--- src/rtl/hazard_ctrl.sv ---
// ---------------------------------------------------------------------------
// hazard_ctrl
//
// Pipeline hazard controller for the 5-stage RV32 core. Each cycle it decides
// whether the front end advances, stalls on a load-use hazard, is squashed by
// a taken branch/jump resolved in EX, or freezes on a data-memory wait state.
// It also keeps saturating counters of bubble and freeze cycles.
//
// Parameters:
//   LU_BUBBLES  bubbles inserted per load-use hazard (legal range 1..3)
//   CNT_W       width of the performance counters
//
// Ports:
//   clk, rst                 clock, asynchronous active-high reset
//   id_rs1, id_rs2           source registers of the instruction in ID
//   id_use_rs1, id_use_rs2   the ID instruction really reads rs1 / rs2
//   ex_rd, ex_memread        destination / is-load of the instruction in EX
//   ex_taken                 taken branch/jump in EX this cycle
//   dm_req, dm_ready         data-memory access outstanding / completing
//   cnt_clr                  synchronous clear of both counters
//   pc_we, ifid_we           PC and IF/ID load enables
//   ifid_flush, idex_flush   IF/ID loads a NOP / ID/EX control fields zeroed
//   pipe_hold                ID/EX, EX/MEM, MEM/WB hold their contents
//   bubble_cnt, freeze_cnt   saturating performance counters
//
// There is no valid/ready handshake here: every control output is a
// combinational function of registered state and current inputs, and the
// consuming registers sample it on the same rising edge.
// ---------------------------------------------------------------------------
module hazard_ctrl #(
    parameter int LU_BUBBLES = 1,
    parameter int CNT_W      = 16
) (
    input  logic             clk,
    input  logic             rst,
    input  logic [4:0]       id_rs1,
    input  logic [4:0]       id_rs2,
    input  logic             id_use_rs1,
    input  logic             id_use_rs2,
    input  logic [4:0]       ex_rd,
    input  logic             ex_memread,
    input  logic             ex_taken,
    input  logic             dm_req,
    input  logic             dm_ready,
    input  logic             cnt_clr,
    output logic             pc_we,
    output logic             ifid_we,
    output logic             ifid_flush,
    output logic             idex_flush,
    output logic             pipe_hold,
    output logic [CNT_W-1:0] bubble_cnt,
    output logic [CNT_W-1:0] freeze_cnt
);

    typedef enum logic {
        RUN     = 1'b0,
        LU_HOLD = 1'b1
    } state_t;

    // Remaining bubbles after the first one, loaded on LU_HOLD entry.
    localparam logic [1:0] LU_INIT = 2'(LU_BUBBLES - 1);

    state_t     state, state_nxt;
    logic [1:0] lu_left, lu_left_nxt;
    logic       lu_hit;
    logic       mem_wait;
    logic       in_hold;

    assign lu_hit = ex_memread && (ex_rd != 5'd0) &&
                    ((id_use_rs1 && (id_rs1 == ex_rd)) ||
                     (id_use_rs2 && (id_rs2 == ex_rd)));
    assign mem_wait = dm_req && !dm_ready;
    assign in_hold  = (state == LU_HOLD);

    // State register
    always_ff @(posedge clk or posedge rst) begin
        if (rst) begin
            state   <= RUN;
            lu_left <= 2'd0;
        end else begin
            state   <= state_nxt;
            lu_left <= lu_left_nxt;
        end
    end

    // Next-state logic; a memory wait freezes everything in place.
    always_comb begin
        state_nxt   = state;
        lu_left_nxt = lu_left;
        if (!mem_wait) begin
            case (state)
                RUN: begin
                    // The first bubble is issued from RUN; LU_HOLD only
                    // covers the extra ones, so one bubble never leaves RUN.
                    if (lu_hit && !ex_taken && (LU_BUBBLES > 1)) begin
                        state_nxt   = LU_HOLD;
                        lu_left_nxt = LU_INIT;
                    end
                end
                LU_HOLD: begin
                    lu_left_nxt = lu_left - 2'd1;
                    if (lu_left == 2'd1) state_nxt = RUN;
                end
                default: state_nxt = RUN;
            endcase
        end
    end

    // Output logic in priority order. ex_taken is not looked at in LU_HOLD:
    // EX holds a bubble there and cannot legitimately raise it.
    always_comb begin
        pc_we      = 1'b1;
        ifid_we    = 1'b1;
        ifid_flush = 1'b0;
        idex_flush = 1'b0;
        pipe_hold  = 1'b0;
        if (rst) begin
            pc_we      = 1'b0;
            ifid_we    = 1'b0;
            ifid_flush = 1'b1;
            idex_flush = 1'b1;
        end else if (mem_wait) begin
            pc_we     = 1'b0;
            ifid_we   = 1'b0;
            pipe_hold = 1'b1;
        end else if (!in_hold && ex_taken) begin
            // Squash wrong path; a load-use hit here is itself wrong-path.
            ifid_flush = 1'b1;
            idex_flush = 1'b1;
        end else if (in_hold || lu_hit) begin
            pc_we      = 1'b0;
            ifid_we    = 1'b0;
            idex_flush = 1'b1;
        end
    end

    // Saturating performance counters; clear beats increment.
    logic bubble_evt;
    logic freeze_evt;

    assign bubble_evt = idex_flush && !pipe_hold;
    assign freeze_evt = pipe_hold;

    always_ff @(posedge clk or posedge rst) begin
        if (rst) begin
            bubble_cnt <= '0;
            freeze_cnt <= '0;
        end else if (cnt_clr) begin
            bubble_cnt <= '0;
            freeze_cnt <= '0;
        end else begin
            if (bubble_evt && (bubble_cnt != '1)) bubble_cnt <= bubble_cnt + 1'b1;
            if (freeze_evt && (freeze_cnt != '1)) freeze_cnt <= freeze_cnt + 1'b1;
        end
    end

endmodule

--- config.mk ---
export PLATFORM = asap7
export DESIGN_NAME = hazard_ctrl
export DESIGN_NICKNAME = d
export VERILOG_FILES = /design/src/rtl/hazard_ctrl.sv
export SDC_FILE = /design/constraint.sdc
export NUM_CORES = 1
export LEC_CHECK = 0
export BUFFER_PORTS_ARGS = -buffer_cell BUFx2_ASAP7_75t_R
export CAP_MARGIN = 10
export CORE_MARGIN = 1
export CORE_UTILIZATION = 60
export CORNER = BC
export CTS_BUF_LIST = BUFx2_ASAP7_75t_R BUFx4_ASAP7_75t_R BUFx8_ASAP7_75t_R
export DETAILED_ROUTE_END_ITERATION = 7
export GPL_ROUTABILITY_DRIVEN = 0
export MAX_ROUTING_LAYER = M5
export PLACE_DENSITY = 0.88
export SYNTH_ARGS = -nofsm -noshare
export SYNTH_HDL_FRONTEND = slang
export SYNTH_SLANG_ARGS = --single-unit
--- constraint.sdc ---
# times in ps, capacitances in fF
create_clock -name clk -period 400 [get_ports clk]
set_input_delay 20 -clock clk [delete_from_list [all_inputs] [get_ports clk]]
set_output_delay 20 -clock clk [all_outputs]
set_load 3 [all_outputs]
--- asap7_excerpts/config.mk ---
# Some lines of asap7/config.mk
# A value set with ?= is a default, which the design's own settings replace.
export DONT_USE_CELLS          = *x1p*_ASAP7* *xp*_ASAP7*
export DONT_USE_CELLS          += SDF* ICG*
export MIN_ROUTING_LAYER       ?= M2
export MIN_CLK_ROUTING_LAYER   ?= M4
export MAX_ROUTING_LAYER       ?= M7
--- asap7_excerpts/tech.lef ---
# Some lines of asap7/lef/asap7_tech_1x_201209.lef
LAYER M1
  TYPE ROUTING ;
  DIRECTION VERTICAL ;
  PITCH 0.036 ;
  WIDTH 0.018 ;
END M1
LAYER M2
  TYPE ROUTING ;
  DIRECTION HORIZONTAL ;
  WIDTH 0.018 ;
  PITCH 0.045 0.036 ;
END M2
LAYER M3
  TYPE ROUTING ;
  DIRECTION VERTICAL ;
  PITCH 0.036 ;
  WIDTH 0.018 ;
END M3
LAYER M4
  TYPE ROUTING ;
  DIRECTION HORIZONTAL ;
  PITCH 0.048 ;
  WIDTH 0.024 ;
END M4
LAYER M5
  TYPE ROUTING ;
  DIRECTION VERTICAL ;
  PITCH 0.048 ;
  WIDTH 0.024 ;
END M5
LAYER M6
  TYPE ROUTING ;
  DIRECTION HORIZONTAL ;
  PITCH 0.064 ;
  WIDTH 0.032 ;
END M6
LAYER M7
  TYPE ROUTING ;
  DIRECTION VERTICAL ;
  PITCH 0.064 ;
  WIDTH 0.032 ;
  TYPE ROUTING ;
  DIRECTION VERTICAL ;
END M7
# Some lines of asap7/lef/asap7sc7p5t_28_R_1x_220121a.lef
SITE asap7sc7p5t
  CLASS CORE ;
  SIZE 0.054 BY 0.270 ;
END asap7sc7p5t
--- asap7_excerpts/setRC.tcl ---
# Some lines of asap7/setRC.tcl
# kohm/um and fF/um, for estimates until the routed wires are extracted.
set_layer_rc -layer M2 -resistance 4.62311E-02 -capacitance 1.84542E-01
set_layer_rc -layer M3 -resistance 3.63251E-02 -capacitance 1.53955E-01
set_layer_rc -layer M4 -resistance 2.03083E-02 -capacitance 1.89434E-01
set_layer_rc -layer M5 -resistance 1.93005E-02 -capacitance 1.71593E-01
set_layer_rc -layer M6 -resistance 1.18619E-02 -capacitance 1.76146E-01
set_layer_rc -layer M7 -resistance 1.25311E-02 -capacitance 1.47030E-01
set_wire_rc -signal -resistance 3.23151E-02 -capacitance 1.73323E-01
set_wire_rc -clock -resistance 5.13971E-02 -capacitance 1.44549E-01
--- asap7_excerpts/cells.lib ---
/* An excerpt, not the whole library; the values are those that the flow read. Cells: for some kinds
   of gate, the type with the most instances after synthesis of run 1. Some cells of the worst setup
   path after synthesis of run 1 are included. Delay tables are given for some arcs of that path,
   cut to the rows and columns near its slews and loads. All files have the units and conditions of
   the first. Other cells, attributes and tables are omitted. */
/* asap7/lib/NLDM/asap7sc7p5t_AO_RVT_FF_nldm_211120.lib.gz */
library (asap7sc7p5t_AO_RVT_FF_nldm_211120) {
  delay_model : table_lookup;
  capacitive_load_unit (1,ff);
  leakage_power_unit : "1pW";
  time_unit : "1ps";
  voltage_unit : "1V";
  nom_temperature : 0;
  nom_voltage : 0.77;
  operating_conditions (PVT_0P77V_0C) {
    process : 1;
    temperature : 0;
    voltage : 0.77;
  }
  lu_table_template (delay_template_7x7_x1) {
    variable_1 : input_net_transition;
    variable_2 : total_output_net_capacitance;
  }
  cell (AOI21x1_ASAP7_75t_R) {
    area : 0.11664;
    pin (Y) {
      direction : output;
      function : "(!A1 * !B) + (!A2 * !B)";
      timing () {
        related_pin : "A2";
        timing_sense : negative_unate;
        timing_type : combinational;
        cell_rise (delay_template_7x7_x1) {
          index_1 ("10, 20, 40");
          index_2 ("0.36, 0.72, 1.44");
          values ( \
            "7.76555, 8.77546, 10.6628", \
            "9.39493, 10.5845, 12.7651", \
            "11.7534, 13.1869, 15.8286" \
          );
        }
      }
    }
    pin (A1) {
      direction : input;
      capacitance : 1.23979;
      rise_capacitance : 1.22328;
      fall_capacitance : 1.23979;
    }
    pin (A2) {
      direction : input;
      capacitance : 1.08977;
      rise_capacitance : 1.08884;
      fall_capacitance : 1.08977;
    }
    pin (B) {
      direction : input;
      capacitance : 1.24162;
      rise_capacitance : 1.24162;
      fall_capacitance : 1.23913;
    }
  }
}
/* asap7/lib/NLDM/asap7sc7p5t_INVBUF_RVT_FF_nldm_220122.lib.gz */
library (asap7sc7p5t_INVBUF_RVT_FF_nldm_211120) {
  cell (INVx1_ASAP7_75t_R) {
    area : 0.04374;
    leakage_power () {
      value : 32.6162;
    }
    pin (Y) {
      direction : output;
      function : "!A";
    }
    pin (A) {
      direction : input;
      capacitance : 0.683716;
      rise_capacitance : 0.683678;
      fall_capacitance : 0.683716;
    }
  }
}
/* asap7/lib/NLDM/asap7sc7p5t_OA_RVT_FF_nldm_211120.lib.gz */
library (asap7sc7p5t_OA_RVT_FF_nldm_211120) {
  lu_table_template (delay_template_7x7_x1) {
    variable_1 : input_net_transition;
    variable_2 : total_output_net_capacitance;
  }
  cell (OA21x2_ASAP7_75t_R) {
    area : 0.10206;
    pin (Y) {
      direction : output;
      function : "(A1 * B) + (A2 * B)";
      timing () {
        related_pin : "A1";
        timing_sense : positive_unate;
        timing_type : combinational;
        cell_rise (delay_template_7x7_x1) {
          index_1 ("5, 10, 20, 40");
          index_2 ("1.44, 2.88, 5.76");
          values ( \
            "15.7801, 18.3333, 22.7067", \
            "17.2546, 19.8084, 24.1784", \
            "20.0816, 22.6091, 26.9702", \
            "24.225, 26.8158, 31.2289" \
          );
        }
      }
    }
    pin (A1) {
      direction : input;
      capacitance : 0.618357;
      rise_capacitance : 0.61012;
      fall_capacitance : 0.618357;
    }
    pin (A2) {
      direction : input;
      capacitance : 0.64849;
      rise_capacitance : 0.64849;
      fall_capacitance : 0.648421;
    }
    pin (B) {
      direction : input;
      capacitance : 0.636321;
      rise_capacitance : 0.636321;
      fall_capacitance : 0.629252;
    }
  }
}
/* asap7/lib/NLDM/asap7sc7p5t_SIMPLE_RVT_FF_nldm_211120.lib.gz */
library (asap7sc7p5t_SIMPLE_RVT_FF_nldm_250407) {
  lu_table_template (delay_template_7x7) {
    variable_1 : input_net_transition;
    variable_2 : total_output_net_capacitance;
  }
  cell (AND5x1_ASAP7_75t_R) {
    area : 0.11664;
    pin (Y) {
      direction : output;
      function : "(A * B * C * D * E)";
      timing () {
        related_pin : "E";
        timing_sense : positive_unate;
        timing_type : combinational;
        cell_fall (delay_template_7x7) {
          index_1 ("5, 10");
          index_2 ("5.76, 11.52");
          values ( \
            "28.9746, 42.4572", \
            "30.6769, 44.174" \
          );
        }
      }
    }
    pin (A) {
      direction : input;
      capacitance : 0.565781;
      rise_capacitance : 0.563914;
      fall_capacitance : 0.565781;
    }
    pin (B) {
      direction : input;
      capacitance : 0.521039;
      rise_capacitance : 0.521039;
      fall_capacitance : 0.510908;
    }
    pin (C) {
      direction : input;
      capacitance : 0.519626;
      rise_capacitance : 0.519626;
      fall_capacitance : 0.508592;
    }
    pin (D) {
      direction : input;
      capacitance : 0.519304;
      rise_capacitance : 0.519304;
      fall_capacitance : 0.507665;
    }
    pin (E) {
      direction : input;
      capacitance : 0.560405;
      rise_capacitance : 0.560405;
      fall_capacitance : 0.547897;
    }
  }
  cell (XNOR2x2_ASAP7_75t_R) {
    area : 0.16038;
    cell_leakage_power : 154.365;
    leakage_power () {
      value : 154.365;
    }
    pin (Y) {
      direction : output;
      function : "(A * B) + (!A * !B)";
    }
    pin (A) {
      direction : input;
      capacitance : 1.08224;
      rise_capacitance : 1.07583;
      fall_capacitance : 1.08224;
    }
    pin (B) {
      direction : input;
      capacitance : 1.01434;
      rise_capacitance : 1.01434;
      fall_capacitance : 0.918217;
    }
  }
}
/* asap7/lib/NLDM/asap7sc7p5t_SEQ_RVT_FF_nldm_220123.lib */
library (asap7sc7p5t_SEQ_RVT_FF_nldm_220123) {
  lu_table_template (delay_template_7x7) {
    variable_1 : input_net_transition;
    variable_2 : total_output_net_capacitance;
  }
  cell (DFFASRHQNx1_ASAP7_75t_R) {
    area : 0.37908;
    leakage_power () {
      value : 190.671;
    }
    pin (QN) {
      direction : output;
      function : "IQN";
      timing () {
        related_pin : "CLK";
        timing_sense : non_unate;
        timing_type : rising_edge;
        cell_fall (delay_template_7x7) {
          index_1 ("5, 10, 20");
          index_2 ("0.72, 1.44, 2.88, 5.76");
          values ( \
            "36.5224, 40.4407, 46.7566, 56.3899", \
            "38.0546, 41.9779, 48.2945, 57.9249", \
            "40.8568, 44.7739, 51.0991, 60.73" \
          );
        }
      }
    }
    pin (CLK) {
      direction : input;
      capacitance : 0.503152;
      rise_capacitance : 0.503152;
      fall_capacitance : 0.502958;
    }
    pin (D) {
      direction : input;
      capacitance : 0.623429;
      rise_capacitance : 0.623429;
      fall_capacitance : 0.620511;
    }
    pin (RESETN) {
      direction : input;
      capacitance : 0.802909;
      rise_capacitance : 0.802909;
      fall_capacitance : 0.800303;
    }
    pin (SETN) {
      direction : input;
      capacitance : 1.16446;
      rise_capacitance : 1.16211;
      fall_capacitance : 1.16446;
    }
    ff (IQN,IQNN) {
      clear : "!SETN";
      clocked_on : "CLK";
      next_state : "!D";
      preset : "!RESETN";
    }
  }
}
# Cells and area after synthesis of run 1, for the excerpt's cell types
# lib_cell count area_um2
set synth_cells_by_type {}
lappend synth_cells_by_type {INVx1 42 1.837}
lappend synth_cells_by_type {DFFASRHQNx1 35 13.268}
lappend synth_cells_by_type {XNOR2x2 21 3.368}
lappend synth_cells_by_type {OA21x2 6 0.612}
lappend synth_cells_by_type {AND5x1 4 0.467}
lappend synth_cells_by_type {AOI21x1 3 0.350}
lappend synth_cells_by_type {{other types (19)} 134 12.699}
lappend synth_cells_by_type {{all cells} 245 32.601}

# Cell delays on the worst setup path before layout of run 1
# OpenSTA, ideal clock, no wires.
dict set report synth_path_start {
  path_kind {register to register}
  launch_clock_arrival_ps 0.0
}
# lib_cell arc edge_in_out in_slew_ps load_cap_fF cell_delay_ps out_arrival_ps
set synth_arcs {}
lappend synth_arcs {DFFASRHQNx1 CLK->QN rise->fall 0.0 2.40 43.1 43.1}
lappend synth_arcs {OR4x1 B->Y fall->fall 24.2 3.04 35.7 78.8}
lappend synth_arcs {OR4x1 B->Y fall->fall 21.6 1.78 31.1 109.9}
lappend synth_arcs {OR5x1 E->Y fall->fall 15.7 2.45 40.0 149.9}
lappend synth_arcs {BUFx6f A->Y fall->fall 20.5 6.63 18.6 168.5}
lappend synth_arcs {AND5x1 E->Y fall->fall 9.4 1.72 21.0 189.5}
lappend synth_arcs {AOI21x1 A2->Y fall->rise 11.8 0.61 8.8 198.3}
lappend synth_arcs {OA21x2 A1->Y rise->rise 14.9 0.62 17.2 215.5}
dict set report synth_path_end {
  t_arrival_ps 215.5
  t_required_ps 385.3
  path_slack_ps 169.8
}

==> metrics.md, run 1 <==
| Metric | Value |
|---|---|
| Outcome | finished, final reports clean |
| Core occupancy in the finished layout | 74.5% |
| Buffer count from post-CTS setup fixing | 0 |
| Antenna cell count | 0 |
| Post-route cell area | 39.9 um^2 |
| Total power after layout | 0.209 mW |
| Clock latency on the worst-skew pair | 38 ps |
| Cell Area, Placed | 39.2 um^2 |
| Reg-to-reg startpoint | bubble_cnt[1] |
| Crit Path Category | register to primary output |
| Worst VDD drop | 1740 uV |
| Fraction of synthesized cell area taken by the top area cell type | 40.7% |
| Clock-pin slew of the registers on the worst-case setup and hold paths | 23 ps |
| CTS H-Tree Depth | 2 |
| Floorplan Core Area | 53.5 um^2 |
| Number of register bits inferred by synthesis | 35 |
| Largest area contributor in the netlist | DFFASRHQNx1 |
| Deepest clock path buffer count | 2 |
| Number of vias per cell | 6.20 |
| Residual overflow from global routing | 0 |
| First-pass GRT wire length | 1.03 mm |
| Drc violations | 0 |
| Synth warn | 1 |
| Post-detailed-route count of antenna-violating nets | 0 |
| Leading post-synthesis cells by cell area | DFFASRHQNx1 (41%), XNOR2x2 (10%), AND3x1 (5.6%) |
| Largest clock skew in the final design | 3.24 ps |
| Drt total wl | 604 um |
| Die area | 87.8 um^2 |
| Crit Path Max Fanout | 26 |
| Number of instances in the synthesized netlist | 245 |
| Most frequent cells after synthesis | INVx1 (42), DFFASRHQNx1 (35), AND3x1 (21), XNOR2x2 (21), AO21x1 (16) |
| CTS buffer count | 5 |
| Final period utilization | 67.6% |
| RSZ-0062 raised after global routing | no |
| Slew at the pin with the worst max-slew slack | 157 ps |
| Path class of the lowest-slack min-delay path | primary input to register |
| Final number of setup-violating endpoints | 0 |
| Fraction of the yosys area taken by sequential cells | 40.7% |
| Worst Path Arrival | 250 ps |
| Final WS setup | 130 ps |
| Wire length per cell | 1.54 um |
| Total Routing Usage GR | 11.8% |
| Ratio of cells with drive above 1 in the final layout | 36.1% |
| Quantity of I/O buffers inserted on ports | 60 |
| Vias in the first global route | 2361 |
| Minimum period implied by the final worst setup slack | 270 ps |
| Power Dens Cells | 5240 mW/mm^2 |
| Endpoint of the lowest-slack register-to-register path | bubble_cnt[5] |
| Initial DRT Pass Iterations | 4 |
| Non-filler cells in the finished layout | 392 |
| Start point of the critical path | in_hold |
| Die extent in y | 9.37 um |
| Most common cell in the synthesized netlist | INVx1 |
| Static Leakage | 20.7 nW |
| Fin nets | 361 |
| Number of maximum-capacitance constraint violations | 0 |
| Cell Rows | 27 |
| Final count of hold timing violations | 0 |
| Horizontal die dimension | 9.37 um |
| Number of DRC markers in iteration 0 | 60 |
| Share of flip-flops with an asynchronous set or reset | 100% |
| Final Slew Violations | 0 |
| Cell area after synthesis | 32.6 um^2 |
| Pre-CTS WS | 146 ps |
| Top_reg_cell synth | DFFASRHQNx1 |
| Half-perimeter wire length of the detailed placement result | 476 um |
| Number of ports placed on the die boundary | 61 |
| Clock sink count | 35 |
| Relative slew margins | 51.1% |
| Final TNS setup | 0 ps |
| TritonCTS clock tree | built |
| Length in cells of the worst reg-to-reg path | 6 |
| Kind of launch point of the worst setup path | register |
| Starting Density | 60.9% |
| Crit end category | primary output |
| CTS root buf | BUFx2 |
| Placed instance count | 383 |
| Worst hold margin | 5.39 ps |
| Library cells used by synthesis | 25 |
| Avg Cell Area, Syn | 0.133 um^2 |
| Endpoint of the most critical setup path | idex_flush |
| Area Overhead vs Synth | 22.4% |
| Data required time of the critical path | 380 ps |
| Peak Freq | 3.70 GHz |
| Pin count of the biggest net entering global routing | 36 |
| Worst setup slack for register-to-register paths | 144 ps |
| Count of vias placed by the detailed router | 2432 |
-- area by class of cell --
class / count / area (um^2)
multi-input cells: 156 / 16.6
clock inverters: 1 / 0.0583
repair buffers: 62 / 4.53
fillers: 298 / 13.6
flip-flops and latches: 35 / 13.3
well taps: 54 / 1.57
inverters: 42 / 1.84
tie cells: 35 / 1.53
clock buffers: 7 / 0.510
-- per-layer routing --
layer	routed length, um	GRT usage, %	up-vias
M4	67	3.99	28
M2	222	19.8	1293
M7	0	-	-
M6	0	-	0
M5	21	2.84	0
M3	292	17.7	149
M1	-	-	962
-- cells in the final DEF (no fill, tap or decap), types with 2 or more instances in the layout --
cell,n
XNOR2x2,21
AO31x2,2
OA211x2,5
AO21x1,16
BUFx2,68
NOR3x1,3
AND5x1,4
DFFASRHQNx1,35
OA21x2,6
OR3x1,14
INVx1,42
TIEHIx1,35
AOI21x1,3
OR2x2,5
AND2x2,11
NAND2x1,12
OAI21x1,3
OR4x1,8
AND3x1,21
AND4x1,5
NOR2x1,12
OR5x1,3
-- repair_timing --
item / CTS / global route
gates resized for setup: 0 / 0
hold endpoints to repair: 2 / 0
hold buffers: 1 / 0
-- kinds of logic after synthesis --
logic type      share of synthesized area, %
compound gates                          12.0
flops                                   40.7
other cells                            0.134
simple gates                            28.5
xor+xnor                                10.3
buf+inv                                 8.32
-- worst max-delay path, stage by stage, from the launching register on --
cell and delay, ps:
DFFASRHQNx1 52, INVx1 8, OR3x1 23, AO21x1 72, AND2x2 36, BUFx2 18
-- power by group --
part,internal [mW],total (mW),leakage [nW],switching (mW)
clock,0.0240,0.0673,0.337,0.0433
sequential,0.0841,0.0879,3.54,0.00378
combinational,0.0258,0.0538,16.8,0.0280
total,0.134,0.209,20.7,0.0751
-- worst min path at each step --
stage / slack (ps) / startpoint / end / cells past startpoint
6_report: 5 / cnt_clr / freeze_cnt[5] / 3
4_1_cts: 4 / cnt_clr / freeze_cnt[5] / 3
2_1_floorplan: 33 / cnt_clr / freeze_cnt[5] / 2
3_3_place_gp: 35 / cnt_clr / freeze_cnt[5] / 2
5_1_grt: 3 / cnt_clr / freeze_cnt[5] / 3
3_5_place_dp: 36 / cnt_clr / freeze_cnt[5] / 2
-- sequential cells by signal (all words and copies together), names as in the netlist --
| name | flops |
|---|---|
| bubble_cnt | 16 |
| lu_left | 2 |
| freeze_cnt | 16 |
| in_hold | 1 |
(Power assumes the default switching activity.)
==> run 2, diff against run 1 <==
ABC_AREA = 1   (was not set)
CORE_UTILIZATION = 58   (was 60)
PLACE_DENSITY = 0.84   (was 0.88)
clock period = 280 ps   (was 400 ps; I/O delays follow)
==> run 2 against run 1 <==
Net effect:
- flip-flop and latch count unchanged
- clock power is 83% higher
- setup slack got worse by 100 ps
- final cell count grew 22%
- sequential share of layout area is 7.1 points lower
- die area up 27%
- clock skew barely moved
- critical path depth grew 4
- worst hold slack worse by 3.0 ps
- critical endpoint is now bubble_cnt[11]
- largest cell class unchanged
==> metrics.md, run 2 <==
| Metric | Value |
|---|---|
| Fraction of synthesized cell area taken by the top area cell type | 31.2% (-9.5 points) |
| Share of flip-flops with an asynchronous set or reset | 100% (unchanged) |
| Synth warn | 1 (unchanged) |
| Area used by multi-input combinational logic | 26.0 um^2 (+57%) |
| Outcome | finished, final reports clean |
| Most common cell in the synthesized netlist | NAND2x1 |
| Post-detailed-route count of antenna-violating nets | 0 (unchanged) |
| Minimum period implied by the final worst setup slack | 250 ps |
| FF+latch area | 13.3 um^2 (unchanged) |
| Filler cell count in the final layout | 401 (+35%) |
| Kind of launch point of the worst setup path | register |
| Cell Rows | 31 (+15%) |
| Pre-CTS WS | 31.3 ps (-115 ps) |
| Residual overflow from global routing | 0 (unchanged) |
| Wire length per cell | 1.55 um (+0.67%) |
| Slew at the pin with the worst max-slew slack | 85.1 ps (-71.4 ps) |
| Number of instances in the synthesized netlist | 317 (+29%) |
| Final Slew Violations | 0 (unchanged) |
| Static Leakage | 27.0 nW (+31%) |
| Final WS setup | 29.9 ps (-99.8 ps) |
| Crit end category | register |
| Total Routing Usage GR | 11.1% (-0.70 points) |
| Path class of the lowest-slack min-delay path | primary input to register |
| Die extent in y | 10.6 um (+13%) |
| Relative slew margins | 73.4% (+22 points) |
| Number of ports placed on the die boundary | 61 (unchanged) |
| Count of vias placed by the detailed router | 2891 (+19%) |
| Biggest registers after layout | bubble_cnt: 16 flops, freeze_cnt: 16 flops, lu_left: 2 flops |
| Area Overhead vs Synth | 19.5% |
| Pin count of the biggest net entering global routing | 37 (+2.8%) |
| Data required time of the critical path | 315 ps (-65 ps) |
| Starting Density | 59.5% (-1.4 points) |
| Cell area after synthesis | 42.5 um^2 (+30%) |
| Number of vias per cell | 6.04 (-2.7%) |
| Final count of hold timing violations | 0 (unchanged) |
| Largest clock skew in the final design | 3.27 ps (+0.0310 ps) |
| Deepest clock path buffer count | 2 (unchanged) |
| Peak Freq | 4.00 GHz |
| Final period utilization | 89.3% |
| Fraction of the yosys area taken by sequential cells | 31.2% (-9.5 points) |
| Drc violations | 0 (unchanged) |
| TritonCTS clock tree | built |
| Largest area contributor in the netlist | DFFASRHQNx1 |
| Die area | 112 um^2 (+27%) |
| Quantity of I/O buffers inserted on ports | 60 (unchanged) |
| RSZ-0062 raised after global routing | no |
| Floorplan Core Area | 71.4 um^2 (+33%) |
| Initial DRT Pass Iterations | 4 (unchanged) |
| Post-route cell area | 50.8 um^2 (+27%) |
| Crit Path Category | register to register |
| Avg Cell Area, Syn | 0.134 um^2 (+0.76%) |
| Drt total wl | 743 um (+23%) |
| Buffer count from post-CTS setup fixing | 0 (unchanged) |
| Final number of setup-violating endpoints | 0 (unchanged) |
| Number of hold buffers added after cts | 0 (-1) |
| Leading post-synthesis cells by cell area | DFFASRHQNx1 (31%), NAND2x1 (13%), XOR2x2 (7.5%) |
| Final TNS setup | 0 ps (unchanged) |
| Clock-pin slew of the registers on the worst-case setup and hold paths | 24 ps (about the same) |
| CTS root buf | BUFx2 |
| Most frequent cells after synthesis | NAND2x1 (62), INVx1 (46), DFFASRHQNx1 (35) |
| Number of maximum-capacitance constraint violations | 0 (unchanged) |
| Number of register bits inferred by synthesis | 35 (unchanged) |
| Library cells used by synthesis | 35 (+40%) |
| Ratio of cells with drive above 1 in the final layout | 32.1% (-4.0 points) |
| Number of DRC markers in iteration 0 | 50 (-17%) |
| Vias in the first global route | 2972 (+26%) |
| Quantity of gates resized following cts | 0 (unchanged) |
| CTS buffer count | 5 (unchanged) |
| Clock latency on the worst-skew pair | 38 ps (about the same) |
| Fin nets | 440 (+22%) |
| Half-perimeter wire length of the detailed placement result | 618 um (+30%) |
| Cell Area, Placed | 50.0 um^2 (+27%) |
| Worst VDD drop | 1990 uV (+14%) |
| Most common library cell in the layout ignoring fill and taps | BUFx2 |
| Worst Path Arrival | 285 ps (+34 ps) |
| Top_reg_cell synth | DFFASRHQNx1 |
| CTS H-Tree Depth | 2 (unchanged) |
| Crit Path Max Fanout | 10 (-62%) |
| Power Dens Cells | 6900 mW/mm^2 (+32%) |
| Horizontal die dimension | 10.6 um (+13%) |
| Clock sink count | 35 (unchanged) |
| Antenna cell count | 0 (unchanged) |
| Most frequent cells in the layout | BUFx2 (66), NAND2x1 (62), INVx1 (46) |
| First-pass GRT wire length | 1.25 mm (+21%) |
-- run 2: cell count changes after synthesis, sizes merged, moves of 6 or more --
cell   change
NOR2      +19
NAND3     +21
INV       +10
AND2       -9
AOI21     +18
XNOR2     -11
AND3      -14
NAND2     +53
OAI21     +14
OR3       -13
OR4        -6
AO21      -12
XOR2      +20
-- run 2: path summary, 6_finish.rpt --
path | startpoint | end | slack, ps | cells past startpoint
hold reg to reg | freeze_cnt[5] | freeze_cnt[5] | 49 | 1
max in group asynchronous | rst | freeze_cnt[10] | 250 | 3
min in group asynchronous | rst | freeze_cnt[0] | 4 | 3
hold / removal | dm_ready | in_hold | 2 | 3
setup / recovery | bubble_cnt[0] | bubble_cnt[11] | 30 | 9
setup reg to reg | bubble_cnt[0] | bubble_cnt[11] | 30 | 9
-- run 2: routing by layer --
layer | global-route usage (%) | part of all wire (%) | wire [um] | vias up
M1 | - | - | - | 1147
M2 | 17.0 | 35 | 258 | 1557
M3 | 18.8 | 52 | 386 | 145
M4 | 2.56 | 7.9 | 59 | 42
M5 | 2.77 | 5.1 | 38 | 0
M6 | - | 0 | 0 | 0
M7 | - | 0 | 0 | -
-- run 2: metrics by stage --
step	total power, mW	utilization [%]	instances	hold slack, ps
after CTS	0.353	71.1	479	1.54
final	0.350	71.1	479	2.44
after detailed placement	0.232	70.0	471	44.7
after global placement	0.230	70.0	471	44.4
after floorplan	0.209	-	351	28.6
after global routing	0.363	71.1	479	1.14
-- run 2: kinds of logic (layout without fill, tap and decap cells) --
logic type      Yosys count  after routing  share of synthesized area (%)
compound gates           52             52                           13.9
xor+xnor                 30             30                           11.3
buf+inv                  60            126                           7.51
flops                    35             35                           31.2
other cells               1             35                          0.103
simple gates            139            139                           36.0
-- run 2: layout make-up --
class	instances	share of cell area, %
clock buffer	8	1.55
inverter	52	4.88
multi-input combinational	221	51.2
sequential	35	26.1
tap	62	3.56
tie	35	3.02
timing repair buffer	66	9.65
-- run 2: critical path, stage by stage, from the launching register on --
cell	delay (ps)
DFFASRHQNx1	59
NOR2x2	20
NAND3x2	17
NOR3x2	17
NAND3x2	23
NOR3x2	18
NAND2x2	31
AOI21x1	33
NAND2x1	18
NAND2x1	7
-- run 2: power breakdown --
group,switching (mW),internal (mW),total (mW),leakage (nW)
logic,0.0633,0.0443,0.108,22.8
registers,0.00575,0.114,0.120,3.56
clock network,0.0621,0.0606,0.123,0.565
total,0.131,0.219,0.350,27.0
==> run 3, diff against run 2 <==
CAP_MARGIN = not set   (was 10)
CORE_UTILIZATION = 30   (was 58)
PLACE_DENSITY = not set   (was 0.84)
==> run 3 against run 2 <==
Net effect:
- final cell count increased by 5.0%
- largest cell class unchanged
- wire length increased by 4.6%
- final area increased by 1.2%
- critical path type unchanged
- die area increased by 73%
- via count decreased by 2.5%
==> metrics.md, run 3 (synthesis results as in run 2) <==
| Metric | Value |
|---|---|
| Outcome | finished, final reports clean |
| Length in cells of the worst reg-to-reg path | 9 (unchanged) |
| Quantity of gates resized following cts | 0 (unchanged) |
| Number of vias per cell | 5.61 (-7.1%) |
| CTS buffer count | 5 (unchanged) |
| Count of vias placed by the detailed router | 2820 (-2.5%) |
| Peak Freq | 3.99 GHz (-0.18%) |
| Reg-to-reg startpoint | bubble_cnt[0] |
| Horizontal die dimension | 13.9 um (+32%) |
| Biggest registers after layout | bubble_cnt: 16 flops, freeze_cnt: 16 flops, lu_left: 2 flops |
| Minimum period implied by the final worst setup slack | 251 ps (+0.453 ps) |
| Starting Density | 31.0% (-29 points) |
| Stage delay of the slowest cell on the critical path | 58 ps (about the same) |
| Number of buffers and inverters on the critical path | 0 (unchanged) |
| Floorplan Core Area | 137 um^2 (+92%) |
| Crit-path leading delay family | simple AND/OR/NAND/NOR gates |
| Deepest clock path buffer count | 2 (unchanged) |
| CTS H-Tree Depth | 2 (unchanged) |
| Path class of the lowest-slack min-delay path | primary input to register |
| RSZ-0062 raised after global routing | no |
| Final count of hold timing violations | 0 (unchanged) |
| Final Slew Violations | 0 (unchanged) |
| Pin count of the biggest net entering global routing | 37 (unchanged) |
| Ratio of cells with drive above 1 in the final layout | 32.1% (unchanged) |
| Crit path depth | 9 (unchanged) |
| Core occupancy in the finished layout | 37.4% (-34 points) |
| Initial DRT Pass Iterations | 2 (-2) |
| Start point of the critical path | bubble_cnt[0] |
| First-pass GRT wire length | 1.29 mm (+2.9%) |
| Static Leakage | 26.9 nW (-0.34%) |
| Wire length per cell | 1.54 um (-0.41%) |
| Worst VDD drop | 1910 uV (-4.1%) |
| Half-perimeter wire length of the detailed placement result | 636 um (+2.9%) |
| Number of ports placed on the die boundary | 61 (unchanged) |
| Clock-pin slew of the registers on the worst-case setup and hold paths | 17 ps (-7 ps) |
| Power Dens Cells | 6700 mW/mm^2 (-2.9%) |
| Most frequent cells in the layout | NAND2x1 (62), BUFx2 (62), INVx1 (46) |
| Beginning of the worst hold path | cnt_clr |
| Worst Path Arrival | 288 ps (+3 ps) |
| Final number of setup-violating endpoints | 0 (unchanged) |
| CP Cell Sequence | NOR2x2, NAND3x2, NOR3x2, NAND3x2, NOR3x2, NAND2x2, AOI21x1, NAND2x1, NAND2x1 |
| Kind of launch point of the worst setup path | register |
| Fin nets | 440 (unchanged) |
| Crit path max-delay cell type | DFFASRHQNx1 |
| Data required time of the critical path | 318 ps (+3 ps) |
| Drt total wl | 777 um (+4.6%) |
| Die area | 193 um^2 (+73%) |
| Final period utilization | 89.5% (+0.16 points) |
| Area Overhead vs Synth | 20.9% |
| Final TNS setup | 0 ps (unchanged) |
| Number of maximum-capacitance constraint violations | 0 (unchanged) |
| Total Routing Usage GR | 6.65% (-4.4 points) |
| Vias in the first global route | 2800 (-5.8%) |
| Residual overflow from global routing | 0 (unchanged) |
| Clock latency on the worst-skew pair | 42 ps (+4 ps) |
| Antenna cell count | 0 (unchanged) |
| Quantity of I/O buffers inserted on ports | 60 (unchanged) |
| Number of instances on the worst hold path | 2 (-1) |
| Drc violations | 0 (unchanged) |
| CTS root buf | BUFx4 |
| Die extent in y | 13.9 um (+32%) |
| Cell Rows | 43 (+39%) |
| Clock sink count | 35 (unchanged) |
| Number of DRC markers in iteration 0 | 39 (-22%) |
| Crit Path Max Fanout | 10 (unchanged) |
| Crit end category | register |
| Largest clock skew in the final design | 2.89 ps (-0.385 ps) |
| Worst hold margin | 1.89 ps (-0.553 ps) |
| Relative slew margins | 66.3% (-7.1 points) |
| Crit Path Category | register to register |
| Slew at the pin with the worst max-slew slack | 108 ps (+22.7 ps) |
| Post-detailed-route count of antenna-violating nets | 0 (unchanged) |
| TritonCTS clock tree | built |
run 3: changes by cell type in the layout (fill, tap and decap cells not counted):
cell	previous run	this run
BUFx2	66	62
BUFx3	6	5
BUFx4	0	5
BUFx8	2	0
INVx2	3	4
INVx4	0	1
run 3: routing by layer:
metal	vias up	part of all wire, %	GRT usage (%)	wire [um]
M1	1145	-	-	-
M2	1542	41	11.4	322
M3	90	48	10.1	375
M4	43	4.5	1.29	35
M5	0	5.7	2.10	44
M6	0	0	-	0
M7	-	0	-	0
run 3: power by group:
| part | switching, mW | total (mW) | internal [mW] |
|---|---|---|---|
| Clock | 0.0687 | 0.120 | 0.0508 |
| Combinational | 0.0587 | 0.101 | 0.0420 |
| Sequential | 0.00958 | 0.124 | 0.115 |
| Total | 0.137 | 0.345 | 0.208 |
run 3: path summary, 6_finish.rpt:
kind / end / slack (ps)
worst max-delay path: bubble_cnt[11] / 29
worst min-delay path: bubble_cnt[7] / 2
worst max register to register: bubble_cnt[11] / 29
worst min register to register: freeze_cnt[6] / 49
max in group asynchronous: bubble_cnt[4] / 254
min in group asynchronous: in_hold / 6
run 3: layout make-up:
type / instances / area (um^2)
fill: 689 / 85.9
multi-input combinational: 221 / 26.0
sequential: 35 / 13.3
timing repair buffer: 66 / 4.88
tap: 86 / 2.51
inverter: 52 / 2.48
tie: 35 / 1.53
clock buffer: 6 / 0.583
clock inverter: 2 / 0.146
run 3: repair_timing:
item                      in CTS  in global routing
hold buffers                   1                  0
hold endpoints to repair       1                  0
setup buffers                  0                  0
run 3: metrics by stage:
| step | setup WS (ps) | cell area, um^2 | power, mW | instances |
|---|---|---|---|---|
| 3_5_place_dp | 31.4 | 50.6 | 0.229 | 494 |
| 6_report | 29.4 | 51.4 | 0.345 | 503 |
| 3_3_place_gp | 34.7 | 50.6 | 0.228 | 494 |
| 4_1_cts | 28.4 | 51.4 | 0.349 | 503 |
| 5_1_grt | 15.4 | 51.4 | 0.360 | 503 |
| 2_1_floorplan | 31.1 | 44.0 | 0.209 | 351 |
run 3: worst reg2reg max path, stage by stage (launching register included):
cell         delay, ps
DFFASRHQNx1         58
NOR2x2              20
NAND3x2             17
NOR3x2              17
NAND3x2             22
NOR3x2              19
NAND2x2             32
AOI21x1             35
NAND2x1             20
NAND2x1              8
